### src/rtl/mem_port_arbiter_if.sv
// Cache-side and memory-side signal bundle for the shared memory port arbiter.
// The arbiter attaches through the slave modport; caches and memory drive the master view.
interface mem_port_arbiter_if #(
  parameter int ADDR_W  = 32,
  parameter int BLOCK_W = 128
);
  logic               ic_req;
  logic [ADDR_W-1:0]  ic_addr;
  logic [BLOCK_W-1:0] ic_rdata;
  logic               ic_done;

  logic               dc_req;
  logic               dc_we;
  logic [ADDR_W-1:0]  dc_addr;
  logic [BLOCK_W-1:0] dc_wdata;
  logic [BLOCK_W-1:0] dc_rdata;
  logic               dc_done;

  logic               mem_req;
  logic               mem_we;
  logic [ADDR_W-1:0]  mem_addr;
  logic [BLOCK_W-1:0] mem_wdata;
  logic [BLOCK_W-1:0] mem_rdata;
  logic               mem_ready;

  modport slave (
    input  ic_req, ic_addr, dc_req, dc_we, dc_addr, dc_wdata, mem_rdata, mem_ready,
    output ic_rdata, ic_done, dc_rdata, dc_done, mem_req, mem_we, mem_addr, mem_wdata
  );

  modport master (
    output ic_req, ic_addr, dc_req, dc_we, dc_addr, dc_wdata, mem_rdata, mem_ready,
    input  ic_rdata, ic_done, dc_rdata, dc_done, mem_req, mem_we, mem_addr, mem_wdata
  );
endinterface

### src/rtl/mem_port_arbiter.sv
// Round-robin arbiter sharing one backing-memory port between icache and dcache engines.
// One non-preemptible block transfer at a time, with a sticky watchdog on memory stalls.
module mem_port_arbiter #(
  parameter int ADDR_W  = 32,
  parameter int BLOCK_W = 128,
  parameter int TIMEOUT = 1023
) (
  input  logic               clock,
  input  logic               reset,
  mem_port_arbiter_if.slave  bus,
  output logic               busy,
  output logic               timeout_err
);

  localparam int CNT_W = (TIMEOUT < 2) ? 1 : $clog2(TIMEOUT + 1);

  typedef enum logic [1:0] {IDLE, BUSY, DONE} state_t;
  typedef enum logic {OWN_IC, OWN_DC} owner_t;

  state_t             state_q;
  owner_t             lastGrant_q;
  owner_t             owner_q;
  logic [CNT_W-1:0]   waitCnt_q;
  logic [CNT_W-1:0]   waitCnt_d;
  logic               grantDc;

  logic               memReq_q;
  logic               memWe_q;
  logic [ADDR_W-1:0]  memAddr_q;
  logic [BLOCK_W-1:0] memWdata_q;
  logic [BLOCK_W-1:0] icRdata_q;
  logic [BLOCK_W-1:0] dcRdata_q;
  logic               icDone_q;
  logic               dcDone_q;
  logic               busy_q;
  logic               timeoutErr_q;

  // On a tie the requester that did not win last time gets the port.
  always_comb begin
    grantDc = bus.dc_req && (!bus.ic_req || (lastGrant_q == OWN_IC));
    if (waitCnt_q == CNT_W'(TIMEOUT)) begin
      waitCnt_d = waitCnt_q;
    end else begin
      waitCnt_d = waitCnt_q + CNT_W'(1);
    end
  end

  always_ff @(posedge clock) begin
    if (reset) begin
      state_q      <= IDLE;
      lastGrant_q  <= OWN_IC;
      owner_q      <= OWN_IC;
      waitCnt_q    <= '0;
      memReq_q     <= 1'b0;
      memWe_q      <= 1'b0;
      memAddr_q    <= '0;
      memWdata_q   <= '0;
      icRdata_q    <= '0;
      dcRdata_q    <= '0;
      icDone_q     <= 1'b0;
      dcDone_q     <= 1'b0;
      busy_q       <= 1'b0;
      timeoutErr_q <= 1'b0;
    end else begin
      icDone_q <= 1'b0;
      dcDone_q <= 1'b0;
      case (state_q)
        IDLE: begin
          if (bus.ic_req || bus.dc_req) begin
            state_q  <= BUSY;
            busy_q   <= 1'b1;
            memReq_q <= 1'b1;
            if (grantDc) begin
              owner_q     <= OWN_DC;
              lastGrant_q <= OWN_DC;
              memWe_q     <= bus.dc_we;
              memAddr_q   <= bus.dc_addr;
              memWdata_q  <= bus.dc_wdata;
            end else begin
              owner_q     <= OWN_IC;
              lastGrant_q <= OWN_IC;
              memWe_q     <= 1'b0;
              memAddr_q   <= bus.ic_addr;
            end
          end
        end

        BUSY: begin
          if (bus.mem_ready) begin
            state_q   <= DONE;
            memReq_q  <= 1'b0;
            waitCnt_q <= '0;
            icDone_q  <= (owner_q == OWN_IC);
            dcDone_q  <= (owner_q == OWN_DC);
            if (!memWe_q) begin
              if (owner_q == OWN_DC) begin
                dcRdata_q <= bus.mem_rdata;
              end else begin
                icRdata_q <= bus.mem_rdata;
              end
            end
          end else begin
            // The watchdog only reports; the transfer keeps waiting for memory.
            waitCnt_q <= waitCnt_d;
            if (waitCnt_d == CNT_W'(TIMEOUT)) begin
              timeoutErr_q <= 1'b1;
            end
          end
        end

        DONE: begin
          state_q <= IDLE;
          busy_q  <= 1'b0;
        end

        default: begin
          state_q  <= IDLE;
          busy_q   <= 1'b0;
          memReq_q <= 1'b0;
        end
      endcase
    end
  end

  assign bus.mem_req   = memReq_q;
  assign bus.mem_we    = memWe_q;
  assign bus.mem_addr  = memAddr_q;
  assign bus.mem_wdata = memWdata_q;
  assign bus.ic_rdata  = icRdata_q;
  assign bus.dc_rdata  = dcRdata_q;
  assign bus.ic_done   = icDone_q;
  assign bus.dc_done   = dcDone_q;
  assign busy          = busy_q;
  assign timeout_err   = timeoutErr_q;

endmodule

### src/flat_wrapper.sv
// flat-port wrapper written by rule: the top's interface ports become plain ports
module mem_port_arbiter_flat 
#(
  parameter int ADDR_W  = 32,
  parameter int BLOCK_W = 128,
  parameter int TIMEOUT = 1023
)
  (clock, reset, busy, timeout_err, bus_ic_req, bus_ic_addr, bus_dc_req, bus_dc_we, bus_dc_addr, bus_dc_wdata, bus_mem_rdata, bus_mem_ready, bus_ic_rdata, bus_ic_done, bus_dc_rdata, bus_dc_done, bus_mem_req, bus_mem_we, bus_mem_addr, bus_mem_wdata);
  mem_port_arbiter_if #(.ADDR_W(ADDR_W), .BLOCK_W(BLOCK_W)) bus_i ();
  input  logic clock;
  input  logic reset;
  output logic busy;
  output logic timeout_err;
  input wire logic [$bits(bus_i.ic_req)-1:0] bus_ic_req;
  input wire logic [$bits(bus_i.ic_addr)-1:0] bus_ic_addr;
  input wire logic [$bits(bus_i.dc_req)-1:0] bus_dc_req;
  input wire logic [$bits(bus_i.dc_we)-1:0] bus_dc_we;
  input wire logic [$bits(bus_i.dc_addr)-1:0] bus_dc_addr;
  input wire logic [$bits(bus_i.dc_wdata)-1:0] bus_dc_wdata;
  input wire logic [$bits(bus_i.mem_rdata)-1:0] bus_mem_rdata;
  input wire logic [$bits(bus_i.mem_ready)-1:0] bus_mem_ready;
  output wire logic [$bits(bus_i.ic_rdata)-1:0] bus_ic_rdata;
  output wire logic [$bits(bus_i.ic_done)-1:0] bus_ic_done;
  output wire logic [$bits(bus_i.dc_rdata)-1:0] bus_dc_rdata;
  output wire logic [$bits(bus_i.dc_done)-1:0] bus_dc_done;
  output wire logic [$bits(bus_i.mem_req)-1:0] bus_mem_req;
  output wire logic [$bits(bus_i.mem_we)-1:0] bus_mem_we;
  output wire logic [$bits(bus_i.mem_addr)-1:0] bus_mem_addr;
  output wire logic [$bits(bus_i.mem_wdata)-1:0] bus_mem_wdata;
  assign bus_i.ic_req = bus_ic_req;
  assign bus_i.ic_addr = bus_ic_addr;
  assign bus_i.dc_req = bus_dc_req;
  assign bus_i.dc_we = bus_dc_we;
  assign bus_i.dc_addr = bus_dc_addr;
  assign bus_i.dc_wdata = bus_dc_wdata;
  assign bus_i.mem_rdata = bus_mem_rdata;
  assign bus_i.mem_ready = bus_mem_ready;
  assign bus_ic_rdata = bus_i.ic_rdata;
  assign bus_ic_done = bus_i.ic_done;
  assign bus_dc_rdata = bus_i.dc_rdata;
  assign bus_dc_done = bus_i.dc_done;
  assign bus_mem_req = bus_i.mem_req;
  assign bus_mem_we = bus_i.mem_we;
  assign bus_mem_addr = bus_i.mem_addr;
  assign bus_mem_wdata = bus_i.mem_wdata;
  mem_port_arbiter #(.ADDR_W(ADDR_W), .BLOCK_W(BLOCK_W), .TIMEOUT(TIMEOUT)) u_core (.clock(clock), .reset(reset), .bus(bus_i), .busy(busy), .timeout_err(timeout_err));
endmodule
### config.mk
export PLATFORM = asap7
export DESIGN_NAME = mem_port_arbiter_flat
export DESIGN_NICKNAME = d
export VERILOG_FILES = /design/src/rtl/mem_port_arbiter_if.sv /design/src/rtl/mem_port_arbiter.sv /design/src/flat_wrapper.sv
export SDC_FILE = /design/constraint.sdc
export NUM_CORES = 1
export LEC_CHECK = 0
export ABC_AREA = 1
export ABC_CLOCK_PERIOD_IN_PS = 360
export BUFFER_PORTS_ARGS = -buffer_cell BUFx2_ASAP7_75t_R
export CORE_MARGIN = 1
export CORE_UTILIZATION = 47
export CORNER = WC
export CTS_CLUSTER_SIZE = 28
export DETAILED_ROUTE_END_ITERATION = 10
export PLACE_DENSITY_LB_ADDON = 0.2
export SYNTH_ARGS = -nofsm -noshare
export SYNTH_HDL_FRONTEND = slang
export SYNTH_SLANG_ARGS = --single-unit
### constraint.sdc
# times in ps, capacitances in fF
create_clock -name clock -period 360 [get_ports clock]
set_input_delay 18 -clock clock [delete_from_list [all_inputs] [get_ports clock]]
set_output_delay 18 -clock clock [all_outputs]
set_load 5 [all_outputs]
* Word-level counts from Yosys, hierarchy flattened
Cells that the tools add are included.
** Word-level totals
- Bits in registers :: 435
- Output and inout port bits :: 422
- Word-level logic and storage cells :: 51
** Cells by class
- Add/subtract/negate cells :: 1
- Equality and inequality tests :: 6
- Muxes and demuxes :: 12
- Bitwise operators :: 5
- Reduce and logical (&&, ||, !) cells :: 14
** Operators with widths (count)
- 32-bit two-way mux :: 1
- 10-bit == test (second input constant) :: 2
- 10-bit two-way mux :: 2
- 10-bit by 1-bit adder with 10-bit output (second input constant) :: 1
- 3-bit AND reduction :: 3
- 4-bit AND reduction :: 2
- 2-bit AND reduction :: 3
- 1-bit NOT :: 5
- 1-bit two-way mux :: 4
- 2-bit two-way mux :: 2
- 2-bit one-hot mux with 2 select lines :: 1
- 1-bit one-hot mux with 3 select lines :: 1
- 3-bit OR reduction :: 1
- 2-bit by 1-bit == test with 1-bit output (second input constant) :: 1
- 2-bit == test (second input constant) :: 1
- 2-bit zero test :: 1
- 1-bit logical OR :: 2
- 2-bit by 1-bit inequality test with 1-bit output (second input constant) :: 1
- 2-bit inequality test (second input constant) :: 1
- 1-bit one-hot mux with 2 select lines :: 1
- 1-bit logical AND :: 1
- 1-bit zero test :: 1

* Depth between registers and ports, before layout
Gate-level depths: netlist of run 1.
- Depth in word-level cells :: 4
- Mapped depth :: 10
- Mapped depth without buffers :: 9

* Worst setup path before layout of run 1
No wires, ideal clock.
- Kind :: reg2reg
- Start :: register u_core.state_q[0]
- End :: register u_core.icRdata_q[100] (netlist: u_core.bus.ic_rdata[100])
- Setup time :: 27.3 ps
- Data arrival time :: 357.0 ps
- Required time :: 332.7 ps
- Slack :: -24.3 ps
- Cell stages (with the launch flop) :: 8
- Cell sequence :: DFFHQNx1 -> INVx3 -> AND3x4 -> AND3x4 -> BUFx4f -> BUFx3 -> OA211x2 -> BUFx3
** Between the ends
- Cells in the longest elaborated chain, start to end :: 2
** RTL lines
- start, declared :: line mem_port_arbiter.sv:20 : state_t state_q;
- start signal, assigned :: line mem_port_arbiter.sv:50 : state_q <= IDLE;
- start signal, assigned :: line mem_port_arbiter.sv:70 : state_q <= BUSY;
- start signal, assigned :: line mem_port_arbiter.sv:90 : state_q <= DONE;
- 2-bit by 1-bit == test with 1-bit output :: line mem_port_arbiter.sv:67 : case (state_q)
- 4-bit AND reduction (no line)
- end signal, assigned :: line mem_port_arbiter.sv:99 : icRdata_q <= bus.mem_rdata;
- end, declared :: line mem_port_arbiter.sv:31 : logic [BLOCK_W-1:0] icRdata_q;
No other way between the ends.
A chain may end at the register's enable or synchronous reset.

* Final worst setup path of run 1
- Start :: register u_core.state_q[0]
- End :: register u_core.memAddr_q[6] (netlist: u_core.bus.mem_addr[6])
** Between the ends
- Cells in the longest elaborated chain, start to end :: 2
** RTL lines
- 2-bit zero test :: line mem_port_arbiter.sv:67
- 2-bit AND reduction (no line)
- end signal, assigned :: line mem_port_arbiter.sv:77 : memAddr_q <= bus.dc_addr;
- end signal, assigned :: line mem_port_arbiter.sv:83 : memAddr_q <= bus.ic_addr;
- end, declared :: line mem_port_arbiter.sv:29 : logic [ADDR_W-1:0] memAddr_q;
No other way between the ends.

==> results.env, run 1 <==
RESULT_OF_THE_RUN='complete, but fails checks'
VIOLATIONS='setup timing'
WORST_SLACK_PS=-26.0
DRV_CAP=0
PERIOD_MINUS_SLACK_PS=386
SYNTH.AREA.TOP_CELLS='DFFHQNx1 (44%), OA211x2 (10%), NAND2x1 (9.4%)'
NUM_VIAS=26074
LAYOUT.FILLER_CELLS=2671
TIMING.CRITICAL_PATH.TO_TYPE='flip-flop'
SYNTH_TOP_AREA_SHARE_PCT=44.3
DRT-VIAS-PER-INSTANCE=6.50
LAYOUT-AREA-OVERHEAD-VS-SYNTH_PCT=41.4
PATH_CLK_SLEW_PS=24
CRITPATHREQUIREDTIME_PS=477
INSERTEDDIODECOUNT=0
NNETSFINAL=4141
SYNTHESIS.NETS=2719
WORST_SETUP_PATH_START_KIND='flip-flop'
NUMBER_OF_PORT_BUFFERS=747
MAX_FREQ_MHz=2590
MAXSLEWVIOLCOUNT=0
WIRELENGTH_UM=8940
TIMING.FINAL.SETUP_VIOLATIONS=346
TRITONCTS='built'
POST_SYNTH.CELL_AREA_AVG_UM2=0.120
DRIVE_GT1_SHARE_PCT=62.2
GRT_MAX_DEGREE=74
HTREE_NUM_LEVELS=1
PLACE_CONGESTION=0.619
INITIAL_UTILIZATION_PCT=47.4
POWER.DENSITY_nW_PER_UM2=7150
ROUTE.ANTENNA.REMAINING_NETS=0
SYN-INSTANCE-COUNT=2393
SLEW-LIMIT-HEADROOM_PCT=55.2
NUM_IO_PINS=748
FP.DIEW_UM=26.7
DESIGN.DIE.AREA_UM2=713
SYNTH_CELL_TYPE_COUNT=27
CRIT_ARRIVAL_PS=503
CTS.ROOT.BUFFER_CELL='BUFx8'
POSTSYNTHREGISTERBITS=435
GRT_FIRST_PASS_WIRELENGTH_UM=11900
STATIC-LEAKAGE-POWER_uW=5.58
TIMING.CLOCK.SKEW_PS=18.1
POST_ROUTE_CLOCK_PERIOD_UTILIZATION_PCT=107
NETLIST.TOP_CELL.BY_AREA='DFFHQNx1'
MAX_SLEW.WORST_PIN.SLEW_PS=143
CLKSINKCOUNT=435
DIEHEIGHT_UM=26.7
REPORT.FINAL.HOLD_VIOL_COUNT=0
SEQ_AREA_FRAC_SYNTH_PCT=44.3
OVERFLOW=0
DRTPASS1ITERATIONS=5
PLACE_WORST_SETUP_SLACK_PS=-18.8
WIRE_PER_INST_UM=2.23
DETAILEDPLACEMENTHPWL_UM=5750
NETLIST_AREA_UM2=287
SETUP_REPAIR_AFTER_GLOBAL_ROUTING_MISSED_ITS_MARGIN='true'
INITIALDRTVIOLATIONCOUNT=611
WORST_SKEW_PAIR.LATE_LATENCY_PS=142
CRITICALPATHCATEGORY='reg -> reg'
NUMBER_OF_GLOBAL_ROUTE_VIAS_BEFORE_REPAIR=22610
GRT_USE_TOTAL_PCT=12.9
MAX-VDD-IR-DROP_V=0.00391
ROWS=91
CTS_BUFFER_DEPTH=3
CORE_AREA_UM2=605
YOSYS_WARNINGS=1
FINAL_CORE_UTILIZATION_PCT=67.0
REMAINING_DRC_ERRORS=0
PATH_MAX_FANOUT=14
WORST_HOLD_PATH_TYPE='in -> reg'
CTS_INSERTED_BUFFERS=25
==> what timing repair did <==
action | in CTS | in global routing
gates resized for setup | 65 | 9
setup buffers | 6 | 2
setup endpoints to repair | 381 | 417
hold buffers | 616 | 325
endpoints found under the hold margin | 429 | 161
pin swaps | 6 | 0
cloned | 2 | 1
==> synth_stat cells <==
cell,count
AO21x2,1
OAI21x1,8
OA211x2,257
AND3x1,36
BUFx12f,2
NOR2x1,15
NAND3x1,3
AO32x1,1
BUFx6f,26
NAND2x1,307
XNOR2x2,1
OA21x2,260
AND3x4,3
AOI221x1,1
OR3x1,1
AO21x1,72
DFFHQNx1,435
BUFx4f,2
BUFx3,282
INVx3,1
NOR3x1,2
NOR2x2,1
AO22x1,1
AOI21x1,8
BUFx2,91
INVx1,569
AND2x2,7
==> cell families (layout without fill, tap and decap cells) <==
kind of cell | after synthesis | after routing | share of synthesized area, %
simple gates | 375 | 375 | 11.7
buf+inv | 973 | 2412 | 21.2
flops | 435 | 435 | 44.3
xor+xnor | 1 | 1 | 0.0560
compound gates | 609 | 609 | 22.8
==> metal layers <==
metal | routed length, µm | share of wire [%] | GRT usage (%)
M2 | 2750 | 31 | 26.3
M3 | 4350 | 49 | 26.7
M4 | 1210 | 14 | 5.53
M5 | 613 | 6.9 | 4.55
M6 | 4 | 0.045 | 0
M7 | 16 | 0.18 | 0
==> registers in the layout, indices dropped and copies added, names as in the netlist <==
register and flops:
u_core.bus.dc_done 1, u_core.bus.mem_wdata 128, u_core.lastGrant_q 1, u_core.bus.mem_addr 32, u_core.bus.ic_rdata 128, u_core.state_q 2, u_core.bus.mem_req 1, u_core.bus.ic_done 1
u_core.busy 1, u_core.bus.mem_we 1, u_core.bus.dc_rdata 128, u_core.timeout_err 1, u_core.waitCnt_q 10
==> final cells by class <==
class | instances | area, µm² | share of cell area, %
clock buffer | 35 | 8.97 | 2.21
clock inverter | 9 | 1.41 | 0.349
inverter | 570 | 25.1 | 6.20
multi-input combinational | 985 | 99.4 | 24.5
sequential | 435 | 127 | 31.3
tap | 182 | 5.31 | 1.31
timing repair buffer | 1798 | 138 | 34.1
==> cells in the final DEF (no fill, tap or decap), types with 6 or more instances in the layout <==
cell type | netlist | routed
BUFx2 | 91 | 1728
INVx1 | 569 | 566
DFFHQNx1 | 435 | 435
NAND2x1 | 307 | 304
OA21x2 | 260 | 260
OA211x2 | 257 | 257
AO21x1 | 72 | 71
AND3x1 | 36 | 36
BUFx6f | 26 | 24
BUFx12f | 2 | 24
BUFx16f | 0 | 22
BUFx3 | 282 | 15
NOR2x1 | 15 | 14
AOI21x1 | 8 | 8
OAI21x1 | 8 | 8
BUFx4f | 2 | 7
AND2x2 | 7 | 6
==> worst max-delay path, cell delays in order, from the launching register on <==
cell and delay (ps):
DFFHQNx1 91, BUFx2 46, NAND2x2 16, AO21x2 54
BUFx6f 42, BUFx2 44, NAND2x1 23, AND3x1 41
==> per-stage QoR <==
| stage | hold slack, ps | power [µW] | cells | cell area (µm²) | setup TNS [ps] |
|---|---|---|---|---|---|
| 3_3_place_gp | 56.5 | 1930 | 3018 | 321 | -2120 |
| 5_1_grt | 2.15 | 2960 | 4014 | 405 | -6458 |
| 3_5_place_dp | 56.6 | 1930 | 3018 | 321 | -2243 |
| 4_1_cts | -54.8 | 2830 | 3686 | 381 | -4220 |
| 6_report | 6.78 | 2900 | 4014 | 405 | -3174 |
| 2_1_floorplan | 21.9 | 1790 | 2393 | 287 | -7584 |
==> final timing paths <==
| path | end | start | slack [ps] | cells past startpoint |
|---|---|---|---|---|
| worst min register to register | u_core.timeout_err | u_core.timeout_err | 83 | 1 |
| worst max-delay path | u_core.bus.mem_addr[6] | u_core.state_q[0] | -26 | 7 |
| worst max register to register | u_core.bus.mem_addr[6] | u_core.state_q[0] | -26 | 7 |
| worst min-delay path | u_core.bus.mem_addr[19] | bus_ic_addr[19] | 7 | 6 |
==> where the power goes <==
part / switching (µW) / leakage, µW / internal (µW) / total [µW]
clock: 410 / 0.208 / 421 / 831
combinational: 416 / 4.21 / 372 / 792
sequential: 28.2 / 1.16 / 1250 / 1280
total: 854 / 5.58 / 2040 / 2900
(Power assumes the default switching activity.)
==> run 2: changes to the inputs <==
--- a/config.mk
+++ b/config.mk
@@ -6,10 +6,10 @@
 export NUM_CORES = 1
 export LEC_CHECK = 0
 export ABC_AREA = 1
-export ABC_CLOCK_PERIOD_IN_PS = 360
+export ABC_CLOCK_PERIOD_IN_PS = 454
 export BUFFER_PORTS_ARGS = -buffer_cell BUFx2_ASAP7_75t_R
 export CORE_MARGIN = 1
-export CORE_UTILIZATION = 47
+export CORE_UTILIZATION = 50
 export CORNER = WC
 export CTS_CLUSTER_SIZE = 28
 export DETAILED_ROUTE_END_ITERATION = 10
==> constraint.sdc (replaced) <==
# times in ps, capacitances in fF
create_clock -name clock -period 454 [get_ports clock]
set_input_delay 22.7 -clock clock [delete_from_list [all_inputs] [get_ports clock]]
set_output_delay 22.7 -clock clock [all_outputs]
set_load 5 [all_outputs]
==> results.env, run 2 (synthesis results as in run 1) <==
FINISH.CELL_COUNT_WITHOUT_FILLERS=3910  # -2.6%
REPORT.FINAL.HOLD_VIOL_COUNT=0  # unchanged
POST_ROUTE_CLOCK_PERIOD_UTILIZATION_PCT=103  # -4.4 points
PATH_CLK_SLEW_PS=24  # about the same
CTS.ROOT.BUFFER_CELL='BUFx8'
HOLD_WS_PS=5.26  # -1.52 ps
VIOLATIONS='setup timing'
DIEHEIGHT_UM=25.9  # -2.8%
SETUP_REPAIR_AFTER_GLOBAL_ROUTING_MISSED_ITS_MARGIN='true'
CRIT_ARRIVAL_PS=584  # +81 ps
NUM_VIAS=25642  # -1.7%
DESIGN.DIE.AREA_UM2=673  # -5.6%
GRT_MAX_DEGREE=105  # +42%
CRITICALPATHCATEGORY='reg -> reg'
ROUTE.ANTENNA.REMAINING_NETS=0  # unchanged
DP_CELLS=2976  # -1.4%
MAX_FREQ_MHz=2140  # -17%
WORST_SLACK_PS=-12.7  # +13.3 ps
LAYOUT.CELLS.MOST_COMMON='BUFx2'
WORST_SKEW_PAIR.LATE_LATENCY_PS=136  # -6 ps
WIRE_PER_INST_UM=2.24  # +0.47%
REMAINING_DRC_ERRORS=0  # unchanged
DRTPASS1ITERATIONS=4  # -1
CRIT_PATH_TOP_DELAY_CELL='DFFHQNx1'
TRITONCTS='built'
INSERTEDDIODECOUNT=0  # unchanged
DRV_CAP=0  # unchanged
DETAILEDPLACEMENTHPWL_UM=5690  # -1.1%
CRITICAL_PATH.MOST_COMMON_CELL='OA21x2'
CTS_BUFFER_DEPTH=3  # unchanged
CORE_AREA_UM2=567  # -6.3%
WORST_SETUP_PATH_START_KIND='flip-flop'
MAX-VDD-IR-DROP_V=0.00271  # -31%
CRITPATHREQUIREDTIME_PS=572  # +95 ps
INITIALDRTVIOLATIONCOUNT=522  # -15%
TIMING.CLOCK.SKEW_PS=12.9  # -5.17 ps
SLEW-LIMIT-HEADROOM_PCT=45.3  # -9.8 points
CLKSINKCOUNT=435  # unchanged
RESULT_OF_THE_RUN='complete, but fails checks'
ROWS=88  # -3.3%
WL_M4_UM=1210  # -0.66%
TIMING.CRITICAL_PATH.TO_TYPE='flip-flop'
CTS_INSERTED_BUFFERS=25  # unchanged
WL_M3_UM=4280  # -1.6%
MAXSLEWVIOLCOUNT=0  # unchanged
DRIVE_GT1_SHARE_PCT=61.0  # -1.2 points
GRT_FIRST_PASS_WIRELENGTH_UM=11900  # +0.14%
NUM_IO_PINS=748  # unchanged
POWER.DENSITY_nW_PER_UM2=5800  # -19%
CRITICAL_PATH.CELL_CHAIN='INVx1 -> AO21x2 -> NOR2x1 -> BUFx6f -> OA21x2 -> OA21x2 -> BUFx2'
PERIOD_MINUS_SLACK_PS=467  # +80.7 ps
DRT-VIAS-PER-INSTANCE=6.56  # +0.96%
NUMBER_OF_PORT_BUFFERS=747  # unchanged
PATH_MAX_FANOUT=45  # +31
HTREE_NUM_LEVELS=1  # unchanged
GRT_USE_TOTAL_PCT=13.7  # +0.79 points
NUMBER_OF_GLOBAL_ROUTE_VIAS_BEFORE_REPAIR=22571  # -0.17%
TIMING.FINAL.SETUP_VIOLATIONS=7  # -98%
FIN_TNS_SETUP_PS=-40.6  # +3134 ps
LAYOUT-AREA-OVERHEAD-VS-SYNTH_PCT=36.7
NNETSFINAL=4045  # -2.3%
FP.DIEW_UM=25.9  # -2.8%
PLACE_CONGESTION=0.619  # -0.15%
STATIC-LEAKAGE-POWER_uW=5.28  # -5.4%
LAYOUT.CELLS.MOST_COMMON_LIST='BUFx2 (1668), INVx1 (567), DFFHQNx1 (435), NAND2x1 (307), OA21x2 (260)'
M2_LENGTH_UM=2650  # -3.9%
OVERFLOW=0  # unchanged
MAX_SLEW.WORST_PIN.SLEW_PS=175  # +31.5 ps
WORST_HOLD_PATH_TYPE='in -> reg'
WIRELENGTH_UM=8750  # -2.1%
CPPEAKSTAGEDELAY_PS=89  # about the same
INITIAL_UTILIZATION_PCT=50.5  # +3.2 points
FINAL_CORE_UTILIZATION_PCT=69.1  # +2.1 points
[run 2: cell count changes in the layout (fill, tap and decap cells not counted), moves of 2 or more]
cell	change
BUFx2	-60
BUFx12f	-24
BUFx10	-4
BUFx6f	-4
BUFx4f	-3
NAND2x1	+3
NAND2x2	-3
INVx6	-2
INVx8	-2
[run 2: final timing paths]
path | from | endpoint | slack, ps | cells past startpoint
worst min-delay path | bus_mem_rdata[123] | u_core.bus.dc_rdata[123] | 5 | 5
worst max-delay path | u_core.lastGrant_q | u_core.bus.mem_wdata[39] | -13 | 7
worst max register to register | u_core.lastGrant_q | u_core.bus.mem_wdata[39] | -13 | 7
worst min register to register | u_core.bus.mem_req | u_core.bus.mem_req | 89 | 1
[run 2: layer usage]
metal	GRT usage (%)	vias to the layer above
M7	0	-
M6	0	0
M5	5.34	2
M4	6.52	561
M3	27.9	2239
M2	27.1	13053
M1	-	9787
[run 2: what timing repair did]
item	4_1_cts	5_1_grt
endpoints found under the setup margin	0	88
setup buffers	0	2
hold buffers	605	285
gates resized for setup	0	0
endpoints found under the hold margin	429	220
[run 2: final cells by class]
| type | count | area (µm²) |
|---|---|---|
| inverter | 570 | 25.0 |
| fill | 2436 | 175 |
| tap | 176 | 5.13 |
| sequential | 435 | 127 |
| clock inverter | 6 | 0.816 |
| clock buffer | 36 | 9.05 |
| timing repair buffer | 1702 | 126 |
| multi-input combinational | 985 | 99.0 |
[run 2: report_power, final]
part           switching (µW)  internal, µW  total (µW)  leakage, µW
clock                     314           331         645        0.203
combinational             326           283         613         3.91
sequential               22.9           988        1010         1.16
[run 2: metrics by stage]
step / instance area (µm²) / setup slack [ps] / total power [µW]
finish: 392 / -12.7 / 2270
global route: 392 / -20.3 / 2320
CTS: 371 / 6.92 / 2220
detailed placement: 317 / 24.9 / 1520
global placement: 317 / 31.0 / 1520
floorplan: 287 / 69.7 / 1420
[run 2: worst max-delay path, delay by kind of cell (launching register included)]
kind / cells / cell delay [ps]
buf+inv: 3 / 127
flops: 1 / 89
simple gates: 1 / 70
compound gates: 3 / 138
